===== src/rtl/mem_access_stage.sv =====
// mem_access_stage: memory stage of the sequential Y86-64 core.
// Takes icode/valE/valA/valP from execute and moves one 8-byte word, one byte
// per beat (little-endian), over a request/grant data bus. It then reports
// valM and a Y86 status code with a single-cycle done pulse.
//
// Ports:
//   clk_i, rst_i           clock, synchronous active-high reset
//   start_i                one-cycle pulse, latches icode_i/valE_i/valA_i/valP_i
//   icode_i, valE_i,
//   valA_i, valP_i         instruction code and operand values
//   busy_o, done_o         transfer in progress / one-cycle completion pulse
//   valM_o, stat_o         loaded word and status (1 AOK, 2 HLT, 3 ADR, 4 INS)
//   mem_req_o, mem_we_o,
//   mem_addr_o, mem_wdata_o  registered beat request, held until granted
//   mem_gnt_i, mem_rvalid_i,
//   mem_rdata_i, mem_err_i   grant, read-data return and beat error
module mem_access_stage #(
  parameter int unsigned MEM_BYTES = 8192
) (
  input  logic        clk_i,
  input  logic        rst_i,
  input  logic        start_i,
  input  logic [3:0]  icode_i,
  input  logic [63:0] valE_i,
  input  logic [63:0] valA_i,
  input  logic [63:0] valP_i,
  output logic        busy_o,
  output logic        done_o,
  output logic [63:0] valM_o,
  output logic [2:0]  stat_o,
  output logic        mem_req_o,
  output logic        mem_we_o,
  output logic [63:0] mem_addr_o,
  output logic [7:0]  mem_wdata_o,
  input  logic        mem_gnt_i,
  input  logic        mem_rvalid_i,
  input  logic [7:0]  mem_rdata_i,
  input  logic        mem_err_i
);

  localparam logic [2:0]  STAT_AOK  = 3'd1;
  localparam logic [2:0]  STAT_HLT  = 3'd2;
  localparam logic [2:0]  STAT_ADR  = 3'd3;
  localparam logic [2:0]  STAT_INS  = 3'd4;
  localparam logic [63:0] LAST_BASE = 64'(MEM_BYTES) - 64'd8;

  typedef enum logic [1:0] {IDLE, REQ, RWAIT, DONE} state_t;

  state_t      state;
  logic [63:0] base;
  logic [2:0]  beat;
  logic [2:0]  beat_nx;
  logic        is_write;
  // Shared byte shifter: writes shift bytes 1..7 out of the low end, reads
  // shift received bytes 0..6 in at the top so byte 0 lands in [7:0].
  logic [55:0] shift;

  logic        dec_access;
  logic        dec_write;
  logic [63:0] dec_base;
  logic [63:0] dec_data;
  logic [2:0]  dec_stat;

  assign beat_nx = beat + 3'd1;

  always_comb begin
    dec_access = 1'b0;
    dec_write  = 1'b0;
    dec_base   = valE_i;
    dec_data   = valA_i;
    dec_stat   = STAT_AOK;
    case (icode_i)
      4'h4, 4'hA: begin
        dec_access = 1'b1;
        dec_write  = 1'b1;
      end
      4'h8: begin
        dec_access = 1'b1;
        dec_write  = 1'b1;
        dec_data   = valP_i;
      end
      4'h5: dec_access = 1'b1;
      4'h9, 4'hB: begin
        dec_access = 1'b1;
        dec_base   = valA_i;
      end
      4'h0: dec_stat = STAT_HLT;
      4'h1, 4'h2, 4'h3, 4'h6, 4'h7: dec_stat = STAT_AOK;
      default: dec_stat = STAT_INS;
    endcase
    // Any base past the last full word is rejected before a beat is issued,
    // which also rules out 64-bit wrap of base + beat.
    if (dec_access && (dec_base > LAST_BASE)) begin
      dec_access = 1'b0;
      dec_stat   = STAT_ADR;
    end
  end

  always_ff @(posedge clk_i) begin
    if (rst_i) begin
      state       <= IDLE;
      busy_o      <= 1'b0;
      done_o      <= 1'b0;
      valM_o      <= '0;
      stat_o      <= STAT_AOK;
      mem_req_o   <= 1'b0;
      mem_we_o    <= 1'b0;
      mem_addr_o  <= '0;
      mem_wdata_o <= '0;
      base        <= '0;
      beat        <= '0;
      is_write    <= 1'b0;
      shift       <= '0;
    end else begin
      done_o <= 1'b0;
      case (state)
        IDLE: begin
          if (start_i) begin
            base     <= dec_base;
            beat     <= '0;
            is_write <= dec_write;
            if (dec_access) begin
              state       <= REQ;
              busy_o      <= 1'b1;
              mem_req_o   <= 1'b1;
              mem_we_o    <= dec_write;
              mem_addr_o  <= dec_base;
              mem_wdata_o <= dec_write ? dec_data[7:0] : '0;
              shift       <= dec_write ? dec_data[63:8] : '0;
            end else begin
              state  <= DONE;
              done_o <= 1'b1;
              valM_o <= '0;
              stat_o <= dec_stat;
            end
          end
        end
        REQ: begin
          if (mem_gnt_i) begin
            if (!is_write) begin
              mem_req_o <= 1'b0;
              state     <= RWAIT;
            end else if (mem_err_i || (beat == 3'd7)) begin
              state     <= DONE;
              done_o    <= 1'b1;
              busy_o    <= 1'b0;
              mem_req_o <= 1'b0;
              mem_we_o  <= 1'b0;
              valM_o    <= '0;
              stat_o    <= mem_err_i ? STAT_ADR : STAT_AOK;
            end else begin
              beat        <= beat_nx;
              mem_addr_o  <= base + {61'd0, beat_nx};
              mem_wdata_o <= shift[7:0];
              shift       <= {8'd0, shift[55:8]};
            end
          end
        end
        RWAIT: begin
          if (mem_rvalid_i) begin
            if (mem_err_i || (beat == 3'd7)) begin
              state    <= DONE;
              done_o   <= 1'b1;
              busy_o   <= 1'b0;
              mem_we_o <= 1'b0;
              valM_o   <= mem_err_i ? '0 : {mem_rdata_i, shift};
              stat_o   <= mem_err_i ? STAT_ADR : STAT_AOK;
            end else begin
              shift      <= {mem_rdata_i, shift[55:8]};
              beat       <= beat_nx;
              mem_addr_o <= base + {61'd0, beat_nx};
              mem_req_o  <= 1'b1;
              state      <= REQ;
            end
          end
        end
        DONE: state <= IDLE;
        default: state <= IDLE;
      endcase
    end
  end

endmodule


===== config.mk =====
export PLATFORM = asap7
export DESIGN_NAME = mem_access_stage
export DESIGN_NICKNAME = d
export VERILOG_FILES = /design/src/rtl/mem_access_stage.sv
export SDC_FILE = /design/constraint.sdc
export NUM_CORES = 1
export LEC_CHECK = 0
export BUFFER_PORTS_ARGS = -buffer_cell BUFx2_ASAP7_75t_R
export CORE_MARGIN = 2.5
export CORE_UTILIZATION = 44
export CORNER = WC
export CTS_CLUSTER_SIZE = 25
export DETAILED_ROUTE_END_ITERATION = 12
export PLACE_DENSITY = 0.68
export SLEW_MARGIN = 20
export SYNTH_ARGS = -nofsm -noshare
export SYNTH_HDL_FRONTEND = slang
export SYNTH_SLANG_ARGS = --single-unit
export TNS_END_PERCENT = 20

===== constraint.sdc =====
# times in ps, capacitances in fF
create_clock -name clk_i -period 755 [get_ports clk_i]
set_clock_uncertainty 15 [all_clocks]
set_input_delay 0 -clock clk_i [delete_from_list [all_inputs] [get_ports clk_i]]
set_output_delay 0 -clock clk_i [all_outputs]
set_load 2 [all_outputs]

===== asap7_excerpts/config.mk =====
# Excerpt of asap7/config.mk
# The design's config.mk overrides what is set with ?=.
export DONT_USE_CELLS          = *x1p*_ASAP7* *xp*_ASAP7*
export DONT_USE_CELLS          += SDF* ICG*
export PLACE_DENSITY ?= 0.60
export MIN_ROUTING_LAYER       ?= M2
export MIN_CLK_ROUTING_LAYER   ?= M4
export MAX_ROUTING_LAYER       ?= M7

===== asap7_excerpts/tech.lef =====
# Excerpt of asap7/lef/asap7_tech_1x_201209.lef
LAYER M2
  TYPE ROUTING ;
  DIRECTION HORIZONTAL ;
  WIDTH 0.018 ;
  PITCH 0.045 0.036 ;
END M2
LAYER M3
  TYPE ROUTING ;
  DIRECTION VERTICAL ;
  PITCH 0.036 ;
  WIDTH 0.018 ;
END M3
LAYER M4
  TYPE ROUTING ;
  DIRECTION HORIZONTAL ;
  PITCH 0.048 ;
  WIDTH 0.024 ;
END M4
LAYER M5
  TYPE ROUTING ;
  DIRECTION VERTICAL ;
  PITCH 0.048 ;
  WIDTH 0.024 ;
END M5
LAYER M6
  TYPE ROUTING ;
  DIRECTION HORIZONTAL ;
  PITCH 0.064 ;
  WIDTH 0.032 ;
END M6
LAYER M7
  TYPE ROUTING ;
  DIRECTION VERTICAL ;
  PITCH 0.064 ;
  WIDTH 0.032 ;
  TYPE ROUTING ;
  DIRECTION VERTICAL ;
END M7
# Excerpt of asap7/lef/asap7sc7p5t_28_R_1x_220121a.lef
SITE asap7sc7p5t
  CLASS CORE ;
  SIZE 0.054 BY 0.270 ;
END asap7sc7p5t

===== asap7_excerpts/setRC.tcl =====
# Excerpt of asap7/setRC.tcl
# Resistance in kohm and capacitance in fF, per um of wire. Final timing uses extracted values instead.
set_layer_rc -layer M2 -resistance 4.62311E-02 -capacitance 1.84542E-01
set_layer_rc -layer M3 -resistance 3.63251E-02 -capacitance 1.53955E-01
set_layer_rc -layer M4 -resistance 2.03083E-02 -capacitance 1.89434E-01
set_layer_rc -layer M5 -resistance 1.93005E-02 -capacitance 1.71593E-01
set_layer_rc -layer M6 -resistance 1.18619E-02 -capacitance 1.76146E-01
set_layer_rc -layer M7 -resistance 1.25311E-02 -capacitance 1.47030E-01
set_wire_rc -signal -resistance 3.23151E-02 -capacitance 1.73323E-01
set_wire_rc -clock -resistance 5.13971E-02 -capacitance 1.44549E-01

===== asap7_excerpts/cells.lib =====
/* An excerpt, not the whole library; the values are those that the flow read. It holds, for a
   selection of cell families, the type with the most instances after synthesis (run 1). Some cells
   of the worst setup path after layout (run 1) are included. Delay tables are given for some arcs
   of that path. Further tables are examples, with their first few index points only. All files have
   the units and conditions of the first. Other cells, attributes and tables are omitted. */
/* asap7/lib/NLDM/asap7sc7p5t_INVBUF_RVT_SS_nldm_220122.lib.gz */
library (asap7sc7p5t_INVBUF_RVT_SS_nldm_211120) {
  delay_model : table_lookup;
  capacitive_load_unit (1,ff);
  leakage_power_unit : "1pW";
  time_unit : "1ps";
  voltage_unit : "1V";
  input_threshold_pct_fall : 50;
  input_threshold_pct_rise : 50;
  nom_temperature : 100;
  nom_voltage : 0.63;
  output_threshold_pct_fall : 50;
  output_threshold_pct_rise : 50;
  slew_lower_threshold_pct_fall : 10;
  slew_lower_threshold_pct_rise : 10;
  slew_upper_threshold_pct_fall : 90;
  slew_upper_threshold_pct_rise : 90;
  operating_conditions (PVT_0P63V_100C) {
    process : 1;
    temperature : 100;
    voltage : 0.63;
  }
  lu_table_template (delay_template_7x7_x1) {
    variable_1 : input_net_transition;
    variable_2 : total_output_net_capacitance;
  }
  cell (BUFx2_ASAP7_75t_R) {
    area : 0.0729;
    leakage_power () {
      value : 1885.9;
    }
    pin (Y) {
      direction : output;
      function : "A";
      max_capacitance : 92.16;
    }
    pin (A) {
      direction : input;
      capacitance : 0.5065;
    }
  }
  cell (INVx1_ASAP7_75t_R) {
    area : 0.04374;
    pin (Y) {
      direction : output;
      function : "!A";
      max_capacitance : 46.08;
      timing () {
        related_pin : "A";
        timing_sense : negative_unate;
        timing_type : combinational;
        cell_rise (delay_template_7x7_x1) {
          index_1 ("5, 10, 20, 40, 80, 160, 320");
          index_2 ("0.72, 1.44, 2.88, 5.76, 11.52, 23.04, 46.08");
          values ( \
            "9.93603, 14.6233, 23.8787, 42.3144, 79.1168, 152.711, 299.817", \
            "11.7055, 16.4251, 25.6911, 44.1006, 80.8881, 154.471, 301.598", \
            "15.21, 20.0288, 29.3156, 47.7034, 84.4857, 158.116, 305.027", \
            "20.1677, 26.8262, 36.9058, 55.3468, 92.0173, 165.379, 312.396", \
            "26.7299, 36.0015, 49.924, 70.5385, 107.323, 180.453, 327.172", \
            "35.0102, 47.861, 67.3146, 96.2208, 137.845, 211.234, 357.597", \
            "45.5214, 63.2034, 89.6068, 130.32, 188.379, 272.288, 419.513" \
          );
        }
      }
    }
    pin (A) {
      direction : input;
      capacitance : 0.578766;
    }
  }
}
/* asap7/lib/NLDM/asap7sc7p5t_OA_RVT_SS_nldm_211120.lib.gz */
library (asap7sc7p5t_OA_RVT_SS_nldm_211120) {
  cell (OA211x2_ASAP7_75t_R) {
    area : 0.11664;
    leakage_power () {
      value : 2244.72;
    }
    pin (Y) {
      direction : output;
      function : "(A1 * B * C) + (A2 * B * C)";
      max_capacitance : 92.16;
    }
    pin (A1) {
      direction : input;
      capacitance : 0.452518;
    }
    pin (A2) {
      direction : input;
      capacitance : 0.481403;
    }
    pin (B) {
      direction : input;
      capacitance : 0.364942;
    }
    pin (C) {
      direction : input;
      capacitance : 0.375156;
    }
  }
}
/* asap7/lib/NLDM/asap7sc7p5t_SEQ_RVT_SS_nldm_220123.lib */
library (asap7sc7p5t_SEQ_RVT_SS_nldm_220123) {
  power_lut_template (passive_power_template_7x1) {
    variable_1 : input_transition_time;
  }
  cell (DFFHQNx1_ASAP7_75t_R) {
    area : 0.2916;
    leakage_power () {
      value : 3148.24;
    }
    pin (QN) {
      direction : output;
      function : "IQN";
      max_capacitance : 46.08;
    }
    pin (CLK) {
      direction : input;
      capacitance : 0.446638;
      internal_power () {
        when : "(!D * !QN)";
        fall_power (passive_power_template_7x1) {
          index_1 ("5, 10, 20");
          values ( \
            "0.451302, 0.449199, 0.445102" \
          );
        }
      }
    }
    pin (D) {
      direction : input;
      capacitance : 0.524726;
    }
    ff (IQN,IQNN) {
      clocked_on : "CLK";
      next_state : "!D";
    }
  }
}
/* asap7/lib/NLDM/asap7sc7p5t_SIMPLE_RVT_SS_nldm_211120.lib.gz */
library (asap7sc7p5t_SIMPLE_RVT_SS_nldm_211120) {
  lu_table_template (delay_template_7x7_x1) {
    variable_1 : input_net_transition;
    variable_2 : total_output_net_capacitance;
  }
  cell (OR5x1_ASAP7_75t_R) {
    area : 0.11664;
    pin (Y) {
      direction : output;
      function : "(A) + (B) + (C) + (D) + (E)";
      max_capacitance : 46.08;
      timing () {
        related_pin : "A";
        timing_sense : positive_unate;
        timing_type : combinational;
        cell_fall (delay_template_7x7_x1) {
          index_1 ("5, 10, 20, 40, 80, 160, 320");
          index_2 ("0.72, 1.44, 2.88, 5.76, 11.52, 23.04, 46.08");
          values ( \
            "58.7208, 65.8109, 76.9794, 95.0043, 125.947, 183.027, 294.773", \
            "59.2486, 66.3251, 77.5242, 95.5516, 126.516, 183.615, 295.321", \
            "60.8099, 67.8923, 79.1047, 97.1537, 128.106, 185.149, 296.907", \
            "65.0015, 72.0665, 83.26, 101.309, 132.225, 189.348, 301.075", \
            "74.7448, 81.8318, 93.0257, 111.14, 142.068, 199.19, 310.93", \
            "88.8485, 96.0109, 107.477, 126.172, 157.662, 215.102, 326.832", \
            "109.702, 117.141, 128.419, 147.535, 179.461, 237.746, 350.105" \
          );
        }
      }
    }
    pin (A) {
      direction : input;
      capacitance : 0.483058;
    }
    pin (B) {
      direction : input;
      capacitance : 0.434739;
    }
    pin (C) {
      direction : input;
      capacitance : 0.433194;
    }
    pin (D) {
      direction : input;
      capacitance : 0.434474;
    }
    pin (E) {
      direction : input;
      capacitance : 0.47167;
    }
  }
}

# --- Yosys cells after proc, flatten, opt, wreduce, memory -nomap -nowiden ---
# Cells that the tools add are included.
op_classes:
  n_addsub: 2
  magnitude_cmp: 1
  eq_ne: 26
  mux: 88
  n_reduce_logical: 19
op_table:
  columns: ["cell", "count"]
  rows:
  - ["two-way mux 64 bit", 16]
  - ["two-way mux 56 bit", 8]
  - ["case mux 64 bit (3 select lines)", 2]
  - ["case mux 56 bit (3 select lines)", 1]
  - ["adder 64 x 3 -> 64 bit", 1]
  - ["> comparator 64 x 13 -> 1 bit (second input constant)", 1]
  - ["two-way mux 8 bit", 6]
  - ["two-way mux 3 bit", 12]
  - ["two-way mux 1 bit", 26]
  - ["!= test 2 bit (second input constant)", 10]
  - ["case mux 3 bit (3 select lines)", 2]
  - ["AND reduction 6 bit", 3]
  - ["equality test 4 x 3 -> 1 bit (second input constant)", 4]
  - ["equality test 4 bit (second input constant)", 4]
  - ["two-way mux 2 bit", 8]
  - ["case mux 8 bit (2 select lines)", 1]
  - ["AND reduction 8 bit", 2]
  - ["case mux 1 bit (3 select lines)", 4]
  - ["OR reduction 11 bit", 1]
  - ["equality test 4 x 2 -> 1 bit (second input constant)", 2]
  - ["case mux 2 bit (4 select lines)", 1]
  - ["AND reduction 7 bit", 1]
  - ["case mux 3 bit (2 select lines)", 1]
  - ["OR reduction 6 bit", 1]
  - ["17 further kinds", 18]
word_totals:
  register_bits: 269
  in_bits: 210
  output_inout_bits: 143
  elab_cells: 149

# --- Longest topological paths before layout ---
# Gate-level depths: netlist (run 1).
depth:
  depth_word: 9
  depth_mapped: 14
  depth_no_buf: 10

# --- Worst setup path after synthesis (run 1) ---
# OpenSTA, ideal clock, no wires.
synth_path:
  kind: "register to register"
  from: "register beat[0]"
  to: "register mem_addr_o[59]"
  setup_time_ps: 27.3
  t_arrival_ps: 691.6
  required_time_ps: 712.7
  setup_slack_ps: 21.1
  path_stages_with_launch: 15
  path_buffers: 4
  synth_period_minus_slack_ps: 733.9
  path_cell_list: "DFFHQNx1 -> BUFx2 -> AO21x1 -> AO221x1 -> INVx1 -> FAx1 -> OR5x1 -> BUFx3 -> OR4x1 -> BUFx6f -> OR5x1 -> OR3x1 -> AOI221x1 -> AO32x1 -> BUFx3"
synth_via:
  elab_chain_len: 6
  elab_cells_between_ends: 9
  cone_classes: "add/sub (2); eq/ne (1); mux (5); reduce/logical (1)"
synth_lines:
  columns: ["element", "line", "source"]
  rows:
  - ["from (decl)", "51", "logic [2:0] beat;"]
  - ["from (signal assigned)", "152", "beat <= beat_nx;"]
  - ["from (signal assigned)", "170", "beat <= beat_nx;"]
  - ["adder 3 x 1 -> 3 bit or equality test 3 bit (tied branches)", "64, 143, 161", null]
  - ["adder 64 x 3 -> 64 bit or logical OR 1 bit (tied branches)", null, null]
  - ["two-way mux 64 bit (*)", "143, 161", null]
  - ["two-way mux 64 bit", "140", "if (!is_write) begin"]
  - ["two-way mux 64 bit", "139", "if (mem_gnt_i) begin"]
  - ["case mux 64 bit (3 select lines) (*)", "116", "case (state)"]
  - ["to (signal assigned)", "127", "mem_addr_o <= dec_base;"]
  - ["to (signal assigned)", "153", "mem_addr_o <= base + {61'd0, beat_nx};"]
  - ["to (signal assigned)", "171", "mem_addr_o <= base + {61'd0, beat_nx};"]
  - ["to (decl)", "33", "output logic [63:0] mem_addr_o,"]
# Every way passes the cells marked *; elsewhere a longest branch is shown, timed or not. The select of a mux whose other input is x is not followed.
# A chain may end at the register's enable or synchronous reset.

# --- Worst setup path after layout (run 1) ---
layout_path:
  from: "register beat[1]"
  to: "register mem_addr_o[59]"
# The elaborated chain is that of the path after synthesis.

# --- Cells and area after synthesis (run 1), for the excerpt's cell types ---
synth_cells_by_type:
  columns: ["cell", "count", "area_um2"]
  rows:
  - ["BUFx2", 279, 20.339]
  - ["DFFHQNx1", 269, 78.440]
  - ["OA211x2", 193, 22.512]
  - ["INVx1", 188, 8.223]
  - ["OR5x1", 90, 10.498]
  - ["other types (33)", 1208, 137.985]
  - ["all cells", 2227, 277.997]

# --- Cell delays on the worst setup path of the routed design (run 1) ---
# Extracted parasitics: loads include the wires, and delays are computed at the effective capacitance, not at the whole load.
layout_launch:
  kind: "register to register"
  launch_clock_arrival_ps: 128.1
layout_arcs:
  columns: ["cell", "pins", "edge_in_out", "wire_delay_in_ps", "input_slew_ps", "fanout", "load_fF", "arc_delay_ps"]
  rows:
  - ["DFFHQNx1", "CLK->QN", "rise->fall", 0.0, 21.7, 6, 4.43, 106.4]
  - ["BUFx2", "A->Y", "fall->fall", 0.1, 72.4, 4, 3.09, 54.4]
  - ["AO221x1", "A2->Y", "fall->fall", 0.3, 25.2, 1, 0.65, 48.6]
  - ["INVx1", "A->Y", "fall->rise", 0.0, 19.1, 1, 1.53, 20.2]
  - ["FAx1", "CI->CON", "rise->fall", 0.1, 27.3, 2, 1.21, 31.7]
  - ["OR5x1", "A->Y", "fall->fall", 0.1, 46.4, 2, 2.38, 80.7]
  - ["OR4x1", "C->Y", "fall->fall", 0.5, 45.0, 8, 6.74, 100.4]
  - ["OR5x1", "D->Y", "fall->fall", 1.6, 85.9, 4, 3.20, 102.3]
  - ["OR3x1", "C->Y", "fall->fall", 0.2, 53.7, 1, 0.89, 53.3]
  - ["AOI221x1", "B1->Y", "fall->rise", 0.1, 20.9, 1, 0.58, 21.9]
  - ["AO32x1", "B1->Y", "rise->rise", 0.0, 42.0, 1, 0.69, 44.4]
layout_capture:
  t_arrival_ps: 795.4
  required_time_ps: 839.3
  setup_slack_ps: 43.8

==> summary.md, run 1 <==
| Metric | Value |
|---|---|
| Clock period minus worst slack | `711 ps` |
| Final Slew Violations | `0` |
| Syn nets | `2,438` |
| Worst Reg2Reg Path Length in Cells | `10` |
| Max VDD drop | `4.31 mV` |
| Worst Hold Path EP | `shift[55]$_SDFFE_PP0P_` |
| # fillers | `3,187` |
| GR Overflow Total | `0` |
| Critical path class | `register to register` |
| Largest cells by area after synthesis | `DFFHQNx1, OA211x2, BUFx2` |
| Worst hold path class | `input port to register` |
| WL/cell | `3.32 um` |
| Die area | `908 sq um` |
| CORE AREA | `622 sq um` |
| Fin nets | `3,020` |
| CP Max Fanout | `8` |
| Reg2reg end | `mem_addr_o[59]$_SDFFE_PP0P_` |
| Mean Syn Cell Area | `0.125 sq um` |
| Max cap viols | `0` |
| Die width | `30.1 um` |
| PwrDens | `5530 mW/mm^2` |
| Share of cells above drive strength 1 | `50.7%` |
| Worst R2R Start | `beat[1]$_SDFFE_PP0P_` |
| Dominant synthesized flop cell | `DFFHQNx1` |
| Leakage | `4110 nW` |
| Area Overhead vs Synth | `19.6%` |
| Mapped cell area | `278 sq um` |
| Post-Synthesis Cells | `2,227` |
| Area occupied by multi-input gates | `168 sq um` |
| DRC errors left | `0` |
| Setup violations, final | `0` |
| Worst-Skew Late Latency | `128 ps` |
| First-pass DRT Iterations | `4` |
| Routed vias/inst | `8.66` |
| Share of the synthesized area in the top cell type | `28.2%` |
| Post-synth top cells | `BUFx2, DFFHQNx1, OA211x2, INVx1, AO21x1` |
| CP arrival | `795 ps` |
| Largest net degree at the start of global routing | `96` |
| IO buf count | `352` |
| Final Hold Vio Count | `0` |
| CTS clock-pin slew for the worst setup and hold paths | `24 ps` |
| Dpl cell area | `291 sq um` |
| Status | `completed` |
| Initial Util | `44.7%` |
| RSZ-0062 raised after global routing | `false` |
| H-tree levels | `1` |
| CTS tree | `built` |
| Worst min-delay path startpoint | `valP_i[63]` |
| Critical Path Sink Type | `register` |
| Register Area | `78.5 sq um` |
| Async SR Flop Fraction | `0%` |
| Critical path required time | `839 ps` |
| Vias in the first global route | `23,000` |
| Most numerous cell in the Yosys netlist | `BUFx2` |
| Die Ht | `30.1 um` |
| Ant diodes | `0` |
| Syn. warnings | `1` |
| Io pins | `353` |
| Seq/Total Area, Yosys | `28.2%` |
| CTS buffer count | `18` |
| Hpwl dp | `7.34 mm` |
| Startpoint Class | `register` |
| Initial DRC count | `785` |
| Routed vias | `26,000` |
| Flops & latches, synth | `269` |
| Post-DRT Antenna Nets | `0` |
| Cell area after layout | `332 sq um` |
| Hold depth | `6` |
| Post-synth cell types | `38` |
| Final WL | `9.96 mm` |
| FMAX | `1.41 GHz` |
| GRT Total Usage | `12.5%` |
| Final period utilization | `94.2%` |
| First-pass GRT wire length | `14.2 mm` |
| Leading area contributor after synthesis | `DFFHQNx1` |
| TNS Setup | `0 ps` |
| Worst-Margin Slew | `310 ps` |
| CTS sink count | `269` |
| Pwr Total | `1.84 mW` |
| Clock buffer depth | `3` |
| R2r setup slk | `44 ps` |
| Row cnt | `92` |
| Clk root buf | `BUFx8` |
| Final Wtd Congestion | `0.632` |
| Relative slew margins | `3.15%` |
## cells by family (layout without fill, tap and decap cells)
| family | count (synthesis) | after routing | synth area share (%) |
|---|---|---|---|
| buffers and inverters | 499 | 1093 | 11.5 |
| adder cells (fa/ha/maj) | 1 | 1 | 0.0734 |
| AND/OR/NAND/NOR | 601 | 601 | 20.9 |
| AO/OA/AOI/OAI | 826 | 826 | 37.5 |
| XOR/XNOR | 31 | 31 | 1.79 |
| flip-flops | 269 | 269 | 28.2 |
## through the flow
stage                     worst slack (ps)  util [%]  std cells  hold slack (ps)
final                                 43.8      53.4       3005             3.13
after global routing                  33.1      53.4       3005            0.363
after CTS                             54.7      53.3       3001           0.0663
after detailed placement              60.1      46.8       2515             52.0
after global placement                70.3      46.8       2515             50.8
after floorplan                       21.1         -       2227             21.0
## metal layers
layer / routed length [um] / GRT usage [%]
M2: 3160 / 27.0
M7: 1 / 0
M4: 1830 / 6.96
M6: 6 / 0
M5: 544 / 3.84
M3: 4420 / 23.6
## registers in the layout, indices dropped and copies added, names as in the netlist
name and count:
mem_addr_o 64, state 2, shift 56, mem_we_o 1, busy_o 1, mem_req_o 1
valM_o 64, beat 3, stat_o 3, done_o 1, is_write 1, mem_wdata_o 8
base 64
## where the power goes
| part | switching [mW] | total [mW] | internal, mW |
|---|---|---|---|
| combinational | 0.511 | 0.927 | 0.413 |
| clock | 0.126 | 0.277 | 0.150 |
| sequential | 0.106 | 0.634 | 0.527 |
| total | 0.743 | 1.84 | 1.09 |
## critical path: stages, from the launching register on
cell and delay (ps):
DFFHQNx1 106, BUFx2 54, AO221x1 49, INVx1 20, FAx1 32, OR5x1 81, OR4x1 100, OR5x1 102
OR3x1 53, AOI221x1 22, AO32x1 44
## how the worst max path moves through the flow
stage	startpoint	slack, ps	cells after the start	end
after floorplan	beat[0]$_SDFFE_PP0P_	21	14	mem_addr_o[59]$_SDFFE_PP0P_
after global placement	beat[1]$_SDFFE_PP0P_	70	10	mem_addr_o[59]$_SDFFE_PP0P_
after detailed placement	icode_i[0]	60	10	shift[36]$_SDFFE_PP0P_
after CTS	beat[1]$_SDFFE_PP0P_	55	10	mem_addr_o[59]$_SDFFE_PP0P_
after global routing	beat[1]$_SDFFE_PP0P_	33	10	mem_addr_o[59]$_SDFFE_PP0P_
final	beat[1]$_SDFFE_PP0P_	44	10	mem_addr_o[59]$_SDFFE_PP0P_
## layout make-up
| cell class | count | share of cell area [%] |
|---|---|---|
| multi-input combinational | 1459 | 50.4 |
| sequential | 269 | 23.6 |
| timing repair buffer | 870 | 19.6 |
| inverter | 191 | 2.54 |
| clock buffer | 28 | 2.09 |
| tap | 184 | 1.61 |
| clock inverter | 4 | 0.162 |
## placed cells by master (no fill, tap or decap), drive strengths merged, types with 22 or more instances in the layout
cell / n
NOR2: 42
OR4: 75
OA21: 52
OA211: 193
DFFHQN: 269
AOI211: 109
AND2: 120
OR5: 90
AND4: 56
AO21: 181
XNOR2: 22
OA31: 24
INV: 194
AOI21: 137
BUF: 898
OAI21: 25
OR3: 64
OR2: 37
OA22: 48
NAND2: 75
## repair_timing
| action | 4_1_cts | 5_1_grt |
|---|---|---|
| hold endpoints to repair | 191 | 2 |
| setup buffers | 0 | 0 |
| hold buffers | 454 | 2 |
(Power assumes the default switching activity.)
==> run 2, diff against run 1 <==
--- a/config.mk
+++ b/config.mk
@@ -5,13 +5,14 @@
 export SDC_FILE = /design/constraint.sdc
 export NUM_CORES = 1
 export LEC_CHECK = 0
+export ABC_AREA = 1
 export BUFFER_PORTS_ARGS = -buffer_cell BUFx2_ASAP7_75t_R
 export CORE_MARGIN = 2.5
 export CORE_UTILIZATION = 44
 export CORNER = WC
 export CTS_CLUSTER_SIZE = 25
 export DETAILED_ROUTE_END_ITERATION = 12
-export PLACE_DENSITY = 0.68
+export PLACE_DENSITY = 0.65
 export SLEW_MARGIN = 20
 export SYNTH_ARGS = -nofsm -noshare
 export SYNTH_HDL_FRONTEND = slang
==> constraint.sdc (replaced) <==
# times in ps, capacitances in fF
create_clock -name clk_i -period 860 [get_ports clk_i]
set_clock_uncertainty 15 [all_clocks]
set_input_delay 0 -clock clk_i [delete_from_list [all_inputs] [get_ports clk_i]]
set_output_delay 0 -clock clk_i [all_outputs]
set_load 2 [all_outputs]
==> summary.md, run 2 <==
| Metric | Value |
|---|---|
| Status | `completed` |
| Crit-path cells | `INVx1, NOR2x1, NAND2x1, OA21x2, OA21x2, NAND2x1, AO21x1, INVx1, OAI21x1, BUFx5, OAI21x1, BUFx2, NOR2x1, BUFx2` |
| Post-synth cell types | `34 (-11%)` |
| Ant diodes | `0 (unchanged)` |
| Worst hold path class | `input port to register` |
| Die area | `935 sq um (+3.0%)` |
| Seq/Total Area, Yosys | `27.2% (-0.97 points)` |
| Sw Share | `46.2% (+5.8 points)` |
| Post-synth top cells | `INVx1, OAI21x1, DFFHQNx1, NOR2x1, NAND2x1` |
| Largest family of logic cells by synthesized area | `simple AND/OR/NAND/NOR gates` |
| WL/cell | `2.87 um (-14%)` |
| Largest stage delay on the critical path | `133 ps (+27 ps)` |
| Clock buffer depth | `3 (unchanged)` |
| Startpoint Class | `register` |
| CTS clock-pin slew for the worst setup and hold paths | `26 ps (+3 ps)` |
| CTS tree | `built` |
| GR Overflow Total | `0 (unchanged)` |
| Cell area after layout | `359 sq um (+8.1%)` |
| Levels on crit path | `14 (+4)` |
| Final WL | `9.99 mm (+0.29%)` |
| Hpwl dp | `7.44 mm (+1.4%)` |
| First-pass DRT Iterations | `6 (+2)` |
| First-pass GRT wire length | `14.3 mm (+1.1%)` |
| Slowest CP cell | `DFFHQNx1` |
| Critical path class | `register to register` |
| CTS buffer count | `18 (unchanged)` |
| Sw Pwr | `0.842 mW (+13%)` |
| Critical path required time | `961 ps (+122 ps)` |
| Worst-Skew Late Latency | `129 ps (about the same)` |
| Syn nets | `2,695 (+11%)` |
| Routed vias/inst | `7.49 (-14%)` |
| CTS sink count | `269 (unchanged)` |
| Share of cells above drive strength 1 | `36.4% (-14 points)` |
| H-tree levels | `1 (unchanged)` |
| FMAX | `1.22 GHz (-13%)` |
| IO buf count | `352 (unchanged)` |
| PwrDens | `5070 mW/mm^2 (-8.3%)` |
| Cts hold-fix bufs | `518 (+14%)` |
| Initial DRC count | `568 (-28%)` |
| Setup Fix Bufs, Post-CTS | `0 (unchanged)` |
| GRT Total Usage | `12.3% (-0.23 points)` |
| Area Overhead vs Synth | `24.9%` |
| CP Max Fanout | `13 (+5)` |
| Row cnt | `93 (+1.1%)` |
| Post-Synthesis Cells | `2,484 (+12%)` |
| Flops & latches, synth | `269 (unchanged)` |
| Leading area contributor after synthesis | `DFFHQNx1` |
| Mean Syn Cell Area | `0.116 sq um (-7.2%)` |
| Worst-Margin Slew | `266 ps (-44.0 ps)` |
| Vias in the first global route | `23,600 (+2.4%)` |
| Most frequent cells in the layout | `BUFx2, INVx1, OAI21x1` |
| Max VDD drop | `2.94 mV (-32%)` |
| Simple-Gate Fraction of Synth Area | `29.9% (+8.9 points)` |
| Largest net degree at the start of global routing | `75 (-22%)` |
| Area share of fa/ha/maj cells after synthesis | `0.116% (+0.043 points)` |
| CP arrival | `921 ps (+126 ps)` |
| Max cap viols | `0 (unchanged)` |
| Final Hold Vio Count | `0 (unchanged)` |
| Final Wtd Congestion | `0.651 (+3.1%)` |
| Worst path buffer plus inverter count | `5 (+3)` |
| Most common cell after layout, fill and taps aside | `BUFx2` |
| Hold depth | `8 (+2)` |
| Final period utilization | `95.3% (+1.2 points)` |
| Share of the synthesized area in the top cell type | `27.2% (-0.97 points)` |
| Dpl cell area | `310 sq um (+6.6%)` |
| Routed vias | `26,100 (+0.28%)` |
| Post-DRT Antenna Nets | `0 (unchanged)` |
| Dominant synthesized flop cell | `DFFHQNx1` |
| Clock period minus worst slack | `820 ps (+109 ps)` |
| Most numerous cell in the Yosys netlist | `INVx1` |
| DRC errors left | `0 (unchanged)` |
| Worst Reg2Reg Path Length in Cells | `14 (+4)` |
| Async SR Flop Fraction | `0% (unchanged)` |
| Die Ht | `30.6 um (+1.5%)` |
| RSZ-0062 raised after global routing | `false` |
| Setup violations, final | `0 (unchanged)` |
| Area fraction in compound gates after synthesis | `28.6% (-8.8 points)` |
| TNS Setup | `0 ps (unchanged)` |
| Power share of the clock group | `13.8% (-1.3 points)` |
| Combinational power share | `58.4% (+8.0 points)` |
| Die width | `30.6 um (+1.5%)` |
| # fillers | `3,334 (+4.6%)` |
| Fin nets | `3,452 (+14%)` |
| Relative slew margins | `16.9% (+14 points)` |
| Syn. warnings | `1 (unchanged)` |
| Clk root buf | `BUFx8` |
| Initial Util | `45.0% (+0.32 points)` |
| CORE AREA | `640 sq um (+2.8%)` |
| Io pins | `353 (unchanged)` |
| Final Slew Violations | `0 (unchanged)` |
| Internal power | `0.976 mW (-11%)` |
| Top Family by Delay on Critical Path | `buffers and inverters` |
| Critical Path Sink Type | `register` |
| Largest cells by area after synthesis | `DFFHQNx1, OAI21x1, NOR2x1` |
| Mapped cell area | `288 sq um (+3.6%)` |
| Largest registers | `base x64, mem_addr_o x64, valM_o x64` |
| Leakage | `4170 nW (+1.5%)` |
| Reg power frac | `27.8% (-6.7 points)` |
| Post-synthesis xor/xnor area fraction | `2.67% (+0.89 points)` |
## run 2: cell count changes in the layout (fill, tap and decap cells not counted), moves of 109 or more
cell,delta
NOR2x1,+196
OAI21x1,+309
AOI211x1,-109
OA211x2,-172
NAND2x1,+112
INVx1,+179
NAND3x1,+121
## run 2: power by group through the flow
stage               sequential, mW  combinational, mW  clock [mW]
detailed placement           0.517              0.976           0
CTS                          0.507               1.04       0.251
global placement             0.517              0.973           0
finish                       0.507               1.06       0.251
floorplan                    0.507              0.811           0
global route                 0.511               1.11       0.260
## run 2: tightest hold or removal path: stages
cell and delay [ps]:
BUFx2 24, BUFx2 27, INVx1 18, OAI21x1 15, OAI21x1 15, BUFx2 27, AOI21x1 12, BUFx2 27
## run 2: kinds of logic after synthesis
| family | after synthesis |
|---|---|
| fa+ha+maj | 2 |
| xor+xnor | 48 |
| simple gates | 853 |
| flops | 269 |
| compound gates | 733 |
| buf+inv | 579 |
## run 2: routing by layer
layer / track usage [%] / vias to the layer above / wire, um
M7: 0.143 / - / 14
M6: 0.00647 / 6 / 0
M5: 4.43 / 8 / 600
M4: 4.80 / 386 / 1470
M3: 24.5 / 2293 / 4640
M2: 26.1 / 13700 / 3270
M1: - / 9670 / -
## run 2: per-stage QoR
step	util [%]	setup slack, ps	hold WS (ps)	power (mW)	std cells
5_1_grt	56.2	24.6	1.37	1.88	3485
6_report	56.2	40.0	1.82	1.82	3485
4_1_cts	55.6	56.7	0.104	1.80	3472
2_1_floorplan	-	222	0.338	1.32	2484
3_5_place_dp	48.5	86.5	36.5	1.49	2923
3_3_place_gp	48.5	92.4	36.6	1.49	2921
## run 2: final cells by class
class                      count  area [sq um]  area share (%)
multi-input combinational   1636           176            49.1
sequential                   269          78.4            21.8
timing repair buffer         942          73.4            20.4
inverter                     374          16.6            4.62
clock buffer                  27          7.09            1.97
tap                          233          6.79            1.89
clock inverter                 4         0.627           0.174
## run 2: path summary, 6_finish.rpt
check,startpoint,endpoint,slack [ps]
worst min register to register,mem_req_o$_SDFFE_PP0P_,mem_req_o$_SDFFE_PP0P_,67
worst max-delay path,state[1]$_SDFFE_PP0P_,stat_o[2]$_SDFFE_PP0P_,40
worst min-delay path,valE_i[24],base[24]$_SDFFE_PP0P_,2
worst max register to register,state[1]$_SDFFE_PP0P_,stat_o[2]$_SDFFE_PP0P_,40
==> run 3, diff against run 2 <==
--- a/config.mk
+++ b/config.mk
@@ -10,7 +10,6 @@
 export CORE_MARGIN = 2.5
 export CORE_UTILIZATION = 44
 export CORNER = WC
-export CTS_CLUSTER_SIZE = 25
 export DETAILED_ROUTE_END_ITERATION = 12
 export PLACE_DENSITY = 0.65
 export SLEW_MARGIN = 20
==> constraint.sdc (replaced) <==
# times in ps, capacitances in fF
create_clock -name clk_i -period 760 [get_ports clk_i]
set_clock_uncertainty 15 [all_clocks]
set_input_delay 0 -clock clk_i [delete_from_list [all_inputs] [get_ports clk_i]]
set_output_delay 0 -clock clk_i [all_outputs]
set_load 2 [all_outputs]
==> summary.md, run 3 (synthesized netlist as in run 2, its figures left out) <==
| Metric | Value |
|---|---|
| Status | `completed` |
| Area occupied by multi-input gates | `177 sq um (about the same)` |
| Startpoint Class | `register` |
| Clock buffer depth | `3 (unchanged)` |
| Worst-Skew Late Latency | `128 ps (about the same)` |
| Clock period minus worst slack | `747 ps (-73.2 ps)` |
| Ant diodes | `0 (unchanged)` |
| GRT Total Usage | `12.2% (-0.066 points)` |
| Area Overhead vs Synth | `24.3%` |
| Combinational power share | `58.1% (-0.3 points)` |
| Internal power | `1.12 mW (+14%)` |
| Sw Share | `45.8% (-0.41 points)` |
| Hpwl dp | `7.49 mm (+0.60%)` |
| H-tree levels | `1 (unchanged)` |
| M3 WL post-DR | `4.69 mm (+1.1%)` |
| Clk root buf | `BUFx8` |
| Reg power frac | `27.7% (about the same)` |
| RSZ-0062 raised after global routing | `false` |
| Die width | `30.6 um (unchanged)` |
| CP arrival | `841 ps (-80 ps)` |
| Final WL | `9.93 mm (-0.62%)` |
| Sw Pwr | `0.946 mW (+12%)` |
| Relative slew margins | `18.9% (+2.0 points)` |
| FMAX | `1.34 GHz (+9.8%)` |
| Critical Path Sink Type | `register` |
| CTS buffer count | `18 (unchanged)` |
| Final Wtd Congestion | `0.653 (+0.35%)` |
| TNS Setup | `0 ps (unchanged)` |
| Wl on M2 | `3.26 mm (-0.18%)` |
| DRC errors left | `0 (unchanged)` |
| Routed vias | `26,100 (+0.042%)` |
| CTS sink count | `269 (unchanged)` |
| Worst hold path class | `input port to register` |
| Die Ht | `30.6 um (unchanged)` |
| Io pins | `353 (unchanged)` |
| Setup Fix Bufs, Post-CTS | `0 (unchanged)` |
| Final Hold Vio Count | `0 (unchanged)` |
| Power share of the clock group | `14.1% (+0.3 points)` |
| First-pass DRT Iterations | `6 (unchanged)` |
| R2r setup slk | `13 ps (-27 ps)` |
| Largest registers | `base x64, mem_addr_o x64, valM_o x64` |
| Fin nets | `3,447 (-0.14%)` |
| Worst-Margin Slew | `260 ps (-6.26 ps)` |
| Setup violations, final | `0 (unchanged)` |
| PwrDens | `5770 mW/mm^2 (+14%)` |
| WL/cell | `2.85 um (-0.48%)` |
| Share of cells above drive strength 1 | `36.4% (-0.067 points)` |
| Die area | `935 sq um (unchanged)` |
| Initial DRC count | `522 (-8.1%)` |
| Most common cell after layout, fill and taps aside | `BUFx2` |
| Vias in the first global route | `23,600 (+0.15%)` |
| Row cnt | `93 (unchanged)` |
| Most frequent cells in the layout | `BUFx2, INVx1, OAI21x1` |
| Critical path class | `register to register` |
| Max cap viols | `0 (unchanged)` |
| Fin util | `55.9% (-0.27 points)` |
| Final period utilization | `98.3% (+2.9 points)` |
| Post-DRT Antenna Nets | `0 (unchanged)` |
| WL M4 | `1.41 mm (-3.8%)` |
| Initial Util | `45.0% (unchanged)` |
| Routed vias/inst | `7.50 (+0.19%)` |
| CP Max Fanout | `68 (+55)` |
| CTS clock-pin slew for the worst setup and hold paths | `24 ps (-2 ps)` |
| Final Slew Violations | `0 (unchanged)` |
| Critical path required time | `855 ps (-106 ps)` |
| Max VDD drop | `3.42 mV (+16%)` |
| First-pass GRT wire length | `14.3 mm (-0.27%)` |
| Largest net degree at the start of global routing | `74 (-1.3%)` |
| Register Area | `78.4 sq um (unchanged)` |
| CORE AREA | `640 sq um (unchanged)` |
| # fillers | `3,399 (+1.9%)` |
| Leakage | `4130 nW (-1.1%)` |
| IO buf count | `352 (unchanged)` |
| CTS tree | `built` |
| GR Overflow Total | `0 (unchanged)` |
-- run 3: changes by cell type in the layout (fill, tap and decap cells not counted), sizes merged --
cell,change
BUF,-1
CKINVDC,-1
INV,-3
-- run 3: power groups by stage --
stage	clock network [mW]	registers [mW]	logic, mW
2_1_floorplan	0	0.574	0.917
3_3_place_gp	0	0.584	1.11
3_5_place_dp	0	0.584	1.11
4_1_cts	0.292	0.572	1.18
5_1_grt	0.302	0.577	1.25
6_report	0.292	0.573	1.20
-- run 3: per-stage QoR --
stage	setup WS, ps	cell area, sq um	cells	hold slack (ps)	total power, mW
detailed placement	51.3	311	2934	39.2	1.70
CTS	24.6	357	3476	0.224	2.05
global placement	57.9	311	2934	38.5	1.69
floorplan	122	288	2484	0.338	1.49
finish	13.3	358	3480	4.47	2.07
global route	5.56	358	3480	0.793	2.13
-- run 3: path summary, 6_finish.rpt --
check | start | to | cells after the start
min reg2reg | mem_req_o$_SDFFE_PP0P_ | mem_req_o$_SDFFE_PP0P_ | 1
min | valP_i[18] | shift[10]$_SDFFE_PP0P_ | 6
max reg2reg | state[1]$_SDFFE_PP0P_ | shift[13]$_SDFFE_PP0P_ | 13
max | state[1]$_SDFFE_PP0P_ | shift[13]$_SDFFE_PP0P_ | 13
-- run 3: cell type report --
class / count / share of cell area, %
Clock buffer: 31 / 2.19
Tap cell: 233 / 1.90
Multi-Input combinational cell: 1636 / 49.3
Inverter: 374 / 4.65
Timing Repair Buffer: 937 / 20.0
Sequential cell: 269 / 21.9
-- run 3: repair_timing --
item / CTS / global route
hold buffers: 511 / 0
hold endpoints to repair: 193 / 0
endpoints found under the setup margin: 0 / 21
-- run 3: worst max-delay path, cell delays in order, from the launching register on --
cell,delay (ps)
DFFHQNx1,104
INVx1,39
NOR2x1,48
BUFx2,55
NOR2x1,33
INVx4,21
BUFx5,76
NOR2x2,51
BUFx3,70
AO32x1,59
BUFx2,33
NAND3x1,23
BUFx2,37
AOI21x1,13
-- run 3: routing by layer --
layer	vias up	GRT usage, %
M4	358	4.29
M7	-	0
M1	9660	-
M3	2241	24.8
M2	13900	26.1
M5	2	4.22
M6	0	0
